===== config.mk =====
export PLATFORM = ihp-sg13g2
export DESIGN_NAME = note_event_tracker
export DESIGN_NICKNAME = d
export VERILOG_FILES = /design/src/rtl/note_event_tracker.sv
export SDC_FILE = /design/constraint.sdc
export NUM_CORES = 1
export LEC_CHECK = 0
export BUFFER_PORTS_ARGS = -buffer_cell sg13g2_buf_1
export CAP_MARGIN = 30
export CORE_ASPECT_RATIO = 0.8
export CORE_MARGIN = 20
export CORE_UTILIZATION = 50
export CTS_CLUSTER_SIZE = 7
export DETAILED_ROUTE_END_ITERATION = 10
export GPL_ROUTABILITY_DRIVEN = 0
export PLACE_DENSITY_LB_ADDON = 0.3
export SETUP_SLACK_MARGIN = 0.02
export SLEW_MARGIN = 25
export SYNTH_ARGS = -nofsm -noshare
export SYNTH_HDL_FRONTEND = slang
export SYNTH_SLANG_ARGS = --single-unit

===== constraint.sdc =====
create_clock -name clk_in -period 3.66 [get_ports clk_in]
set_clock_uncertainty 0.15 [all_clocks]
set_input_delay 0.549 -clock clk_in [delete_from_list [all_inputs] [get_ports clk_in]]
set_output_delay 0.549 -clock clk_in [all_outputs]
set_load 0.03 [all_outputs]

===== src/rtl/note_event_tracker.sv =====
// rtl/note_event_tracker.sv - five-voice MIDI note/duration tracker
module note_event_tracker #(
    parameter logic [31:0] DUR_SAT = 32'd1_200_000_000
) (
    input  logic            clk_in,
    input  logic            rst_in,
    input  logic            midi_valid_in,
    input  logic            midi_on_in,
    input  logic [6:0]      midi_velocity_in,
    input  logic [7:0]      midi_note_in,
    output logic [4:0][7:0] notes_out,
    output logic [4:0][31:0] durations_out,
    output logic [4:0]      held_out,
    output logic [4:0]      release_out,
    output logic            overflow_out
);

    typedef enum logic [1:0] {
        S_IDLE     = 2'd0,
        S_HELD     = 2'd1,
        S_RELEASED = 2'd2
    } slot_state_t;

    localparam logic [7:0] NOTE_NONE = 8'hFF;

    slot_state_t state_q [5];
    slot_state_t state_d [5];
    logic [7:0]  note_q  [5];
    logic [7:0]  note_d  [5];
    logic [31:0] dur_q   [5];
    logic [31:0] dur_d   [5];
    logic [31:0] dur_inc [5];

    logic [4:0] release_q, release_d;
    logic       overflow_q, overflow_d;

    logic       code_ok;
    logic       ev_valid;
    logic       is_on;
    logic [4:0] free;
    logic [4:0] match_held;
    logic [4:0] alloc_oh;
    logic       do_alloc;
    logic       do_release;

    assign code_ok  = (midi_note_in[7:4] <= 4'd11) && (midi_note_in[3:0] <= 4'd8);
    assign ev_valid = midi_valid_in && code_ok;
    assign is_on    = midi_on_in && (midi_velocity_in != 7'd0);

    always_comb begin
        for (int i = 0; i < 5; i++) begin
            free[i]       = (state_q[i] != S_HELD);
            match_held[i] = (state_q[i] == S_HELD) && (note_q[i] == midi_note_in);
            dur_inc[i]    = (dur_q[i] >= DUR_SAT) ? DUR_SAT : dur_q[i] + 32'd1;
        end
    end

    // Isolate the lowest free slot; a held code never appears twice, so match_held is one-hot.
    assign alloc_oh   = free & (~free + 5'd1);
    assign do_alloc   = ev_valid && is_on && !(|match_held) && (|free);
    assign overflow_d = ev_valid && is_on && !(|match_held) && !(|free);
    assign do_release = ev_valid && !is_on;

    always_comb begin
        for (int i = 0; i < 5; i++) begin
            state_d[i]   = state_q[i];
            note_d[i]    = note_q[i];
            // Release freezes at the value this cycle's increment produces.
            dur_d[i]     = (state_q[i] == S_HELD) ? dur_inc[i] : dur_q[i];
            release_d[i] = 1'b0;
            if (do_alloc && alloc_oh[i]) begin
                state_d[i] = S_HELD;
                note_d[i]  = midi_note_in;
                dur_d[i]   = 32'd0;
            end
            if (do_release && match_held[i]) begin
                state_d[i]   = S_RELEASED;
                release_d[i] = 1'b1;
            end
        end
    end

    always_ff @(posedge clk_in or negedge rst_in) begin
        if (!rst_in) begin
            for (int i = 0; i < 5; i++) begin
                state_q[i] <= S_IDLE;
                note_q[i]  <= NOTE_NONE;
                dur_q[i]   <= 32'd0;
            end
            release_q  <= 5'd0;
            overflow_q <= 1'b0;
        end else begin
            for (int i = 0; i < 5; i++) begin
                state_q[i] <= state_d[i];
                note_q[i]  <= note_d[i];
                dur_q[i]   <= dur_d[i];
            end
            release_q  <= release_d;
            overflow_q <= overflow_d;
        end
    end

    always_comb begin
        for (int i = 0; i < 5; i++) begin
            notes_out[i]     = note_q[i];
            durations_out[i] = dur_q[i];
            held_out[i]      = (state_q[i] == S_HELD);
        end
    end

    assign release_out  = release_q;
    assign overflow_out = overflow_q;

endmodule


==> reports/results.txt <==
Worst-margin pin slew = 637.5 ps
Die ar. = 0.06162 sq mm
Max-fanout violation count = 0
Area grow syn2layout = 13.98%
H-tree levels = 3
Residual DRC = 0
Pin count of the biggest net entering global routing = 9
Share of cells above drive strength 1 = 3.522%
Setup TNS = 0 ps
Critical Path End Type = flip-flop
ANT cells = 0
Gate power share = 8.5%
#FFs+latches synth = 211
Switching share of power = 19.39%
Synthesized area = 0.02164 sq mm
Post-synthesis sequential area ratio = 47.77%
Critical path data required time = 3680 ps
Number of global-route vias before repair = 11199
VDD IR max = 3730 uV
Worst-case clock buffer depth = 3
CTS buffer count = 40
Average cell area after synthesis = 15.30 sq um
Status = finished, final reports clean
Tapcell Cnt = 0
Ranking of synthesized cells by area = dfrbpq_1 (48%), o21ai_1 (7.9%), nand2_1 (4.0%)
Yosys top cell area share = 47.77%
Site Rows = 48
Syn Inst Count = 1414
Switching Power = 0.001169 W
Setup-failing EPs final = 0
Static leakage = 1213 nW
Minimum clock period = 2648 ps
CORE AREA = 0.04215 sq mm
Flop pwr share = 55.0%
Hold Path Class = reg2reg
Distinct cells, synth = 35
First drt pass iteration count = 5
Power Internal = 0.004858 W
# resized after CTS = 0
Total Nets Final = 1693
Crit Path Category = in2reg
Final cell count without fillers = 1675
Fin. Hold Viols = 0
Starting DRC count in detailed routing = 661
Yosys top cell by area = dfrbpq_1
I/O Pins = 230
Worst Path Max Fanout = 8
Global Route Usage Sum = 10.48%
Vias post-DR = 11089
Total Wirelength = 50.01 mm
DIE HEIGHT = 226.1 microns
Grt ovf = 0
Setup Buffers After CTS = 0
Max cap viols = 0
Antenna viol nets, final = 0
Quantity of I/O buffers inserted on ports = 224
Final Cycle Share = 72.35%
Via density = 6.620
Fmax = 0.3776 GHz
YS warnings = 1
Worst path arrival time = 2660 ps
RSZ-0062 raised after global routing = no
CP startpoint kind = primary input
Initial antenna violation count = 0
CTS tree = done
Clock transition at the registers of the reported paths = 20 ps
Initial Util = 51.33%
Pwr Density = 244.4 mW/mm^2
Clk pwr share = 36.5%
First-pass GRT wire length = 77.70 mm
Clock Latency Late Sink = 290 ps
Slew Viols, Final = 0
CTS Sinks = 211
Clk root buf = buf_8
Dpl hpwl = 39.35 mm
CTS Hold Bufs = 0
Die W = 272.6 microns
Placed cell count = 1632
Relative slew slack = 74.58%
Routed len/inst = 29.86 microns
## kinds of logic (layout without fill, tap and decap cells)
kind of cell    after synthesis  after routing  share of synthesized area (%)
simple gates                509            509                          22.28
compound gates              372            372                          17.17
buf+inv                     267            524                          9.073
flops                       211            211                          47.77
xor+xnor                     51             51                          3.421
mux                           3              3                         0.2516
other cells                   1              5                        0.03354
## per-stage QoR
step	power [W]	hold WS (ps)	area [sq um]	utilization, %	setup WS [ps]
4_1_cts	0.006046	140.7	24660	58.51	1039
3_5_place_dp	0.003847	134.2	22950	54.44	735.5
2_1_floorplan	0.003674	118.4	21670	-	1649
5_1_grt	0.006202	152.1	24660	58.51	773.8
3_3_place_gp	0.003834	129.0	22950	54.44	887.0
6_report	0.006028	141.5	24660	58.51	1012
## registers in the layout (all words and copies together) (netlist names)
register       cells
durations_out    155
release_out        5
notes_out         40
overflow_out       1
state_q           10
## Yosys cell counts
cell and n:
or2_1 3, and3_1 21, buf_4 19, nand3_1 52, and4_1 17, dfrbpq_1 211
a21oi_1 95, or4_1 5, tielo 1, nor4_2 4, a21o_1 30, nor2_1 48
nor3_2 4, xnor2_1 34, nand4_1 46, or3_1 21, inv_1 139, xor2_1 17
o21ai_1 189, a221oi_1 34, and2_1 39, nor2_2 3, a21oi_2 1, nand2b_1 29
nand3b_1 9, a22oi_1 23, buf_2 41, nor2b_1 7, mux2_1 3, buf_8 4
nor3_1 62, buf_1 64, nand2_2 2, nand2_1 120, nor4_1 17
## final cells by class
class,instances,area [sq um]
fill,2333,17490
sequential,211,10340
multi-input combinational,935,9331
timing repair buffer,342,2488
clock buffer,42,1709
inverter,139,756.6
tie,5,36.29
clock inverter,1,5.443
## worst paths after layout
| check | start | end | slack [ps] | cells past startpoint |
|---|---|---|---|---|
| max | midi_note_in[2] | durations_out[65]$_DFFE_PN0P_ | 1010 | 13 |
| max reg2reg | durations_out[43]$_DFFE_PN0P_ | durations_out[41]$_DFFE_PN0P_ | 1200 | 11 |
| min reg2reg | state_q[8]$_DFFE_PN0P_ | state_q[8]$_DFFE_PN0P_ | 140 | 2 |
| min in group asynchronous | rst_in | notes_out[39]$_DFFE_PN1P_ | 460 | 1 |
| min | state_q[8]$_DFFE_PN0P_ | state_q[8]$_DFFE_PN0P_ | 140 | 2 |
| max in group asynchronous | rst_in | durations_out[82]$_DFFE_PN0P_ | 2020 | 5 |
## worst max-delay path, cell delays in order
cell and delay [ps]:
buf_1 140, buf_1 210, xnor2_1 120, nor4_1 180
nand4_1 200, and4_1 240, buf_1 150, a21oi_1 210
buf_1 190, buf_2 150, buf_1 150, or3_1 110
a21oi_1 60
## power by group through the flow
stage | clock network (W) | registers (W) | logic, W
after floorplan | 0 | 0.00340 | 0.000278
after global placement | 0 | 0.00333 | 0.000501
after detailed placement | 0 | 0.00334 | 0.000509
after CTS | 0.00222 | 0.00331 | 0.000512
after global routing | 0.00231 | 0.00333 | 0.000560
final | 0.00220 | 0.00332 | 0.000511
## layer usage
layer | global-route usage (%) | share of wire [%] | wire length, microns
Metal5 | 0.01688 | 0.0040 | 2
Metal4 | 0.2435 | 2.9 | 1472
Metal3 | 17.68 | 47 | 23570
Metal2 | 24.65 | 50 | 24970
## layout by cell type, fill, tap and decap left out, types with 7 or more instances in the layout
| cell type | count |
|---|---|
| a21o_1 | 30 |
| a21oi_1 | 95 |
| a221oi_1 | 34 |
| a22oi_1 | 23 |
| and2_1 | 39 |
| and3_1 | 21 |
| and4_1 | 17 |
| buf_1 | 339 |
| buf_16 | 33 |
| buf_8 | 9 |
| dfrbpq_1 | 211 |
| inv_1 | 140 |
| nand2_1 | 120 |
| nand2b_1 | 29 |
| nand3_1 | 52 |
| nand3b_1 | 9 |
| nand4_1 | 46 |
| nor2_1 | 48 |
| nor2b_1 | 7 |
| nor3_1 | 62 |
| nor4_1 | 17 |
| o21ai_1 | 189 |
| or3_1 | 21 |
| xnor2_1 | 34 |
| xor2_1 | 17 |
Power figures use the tool's default switching activity.
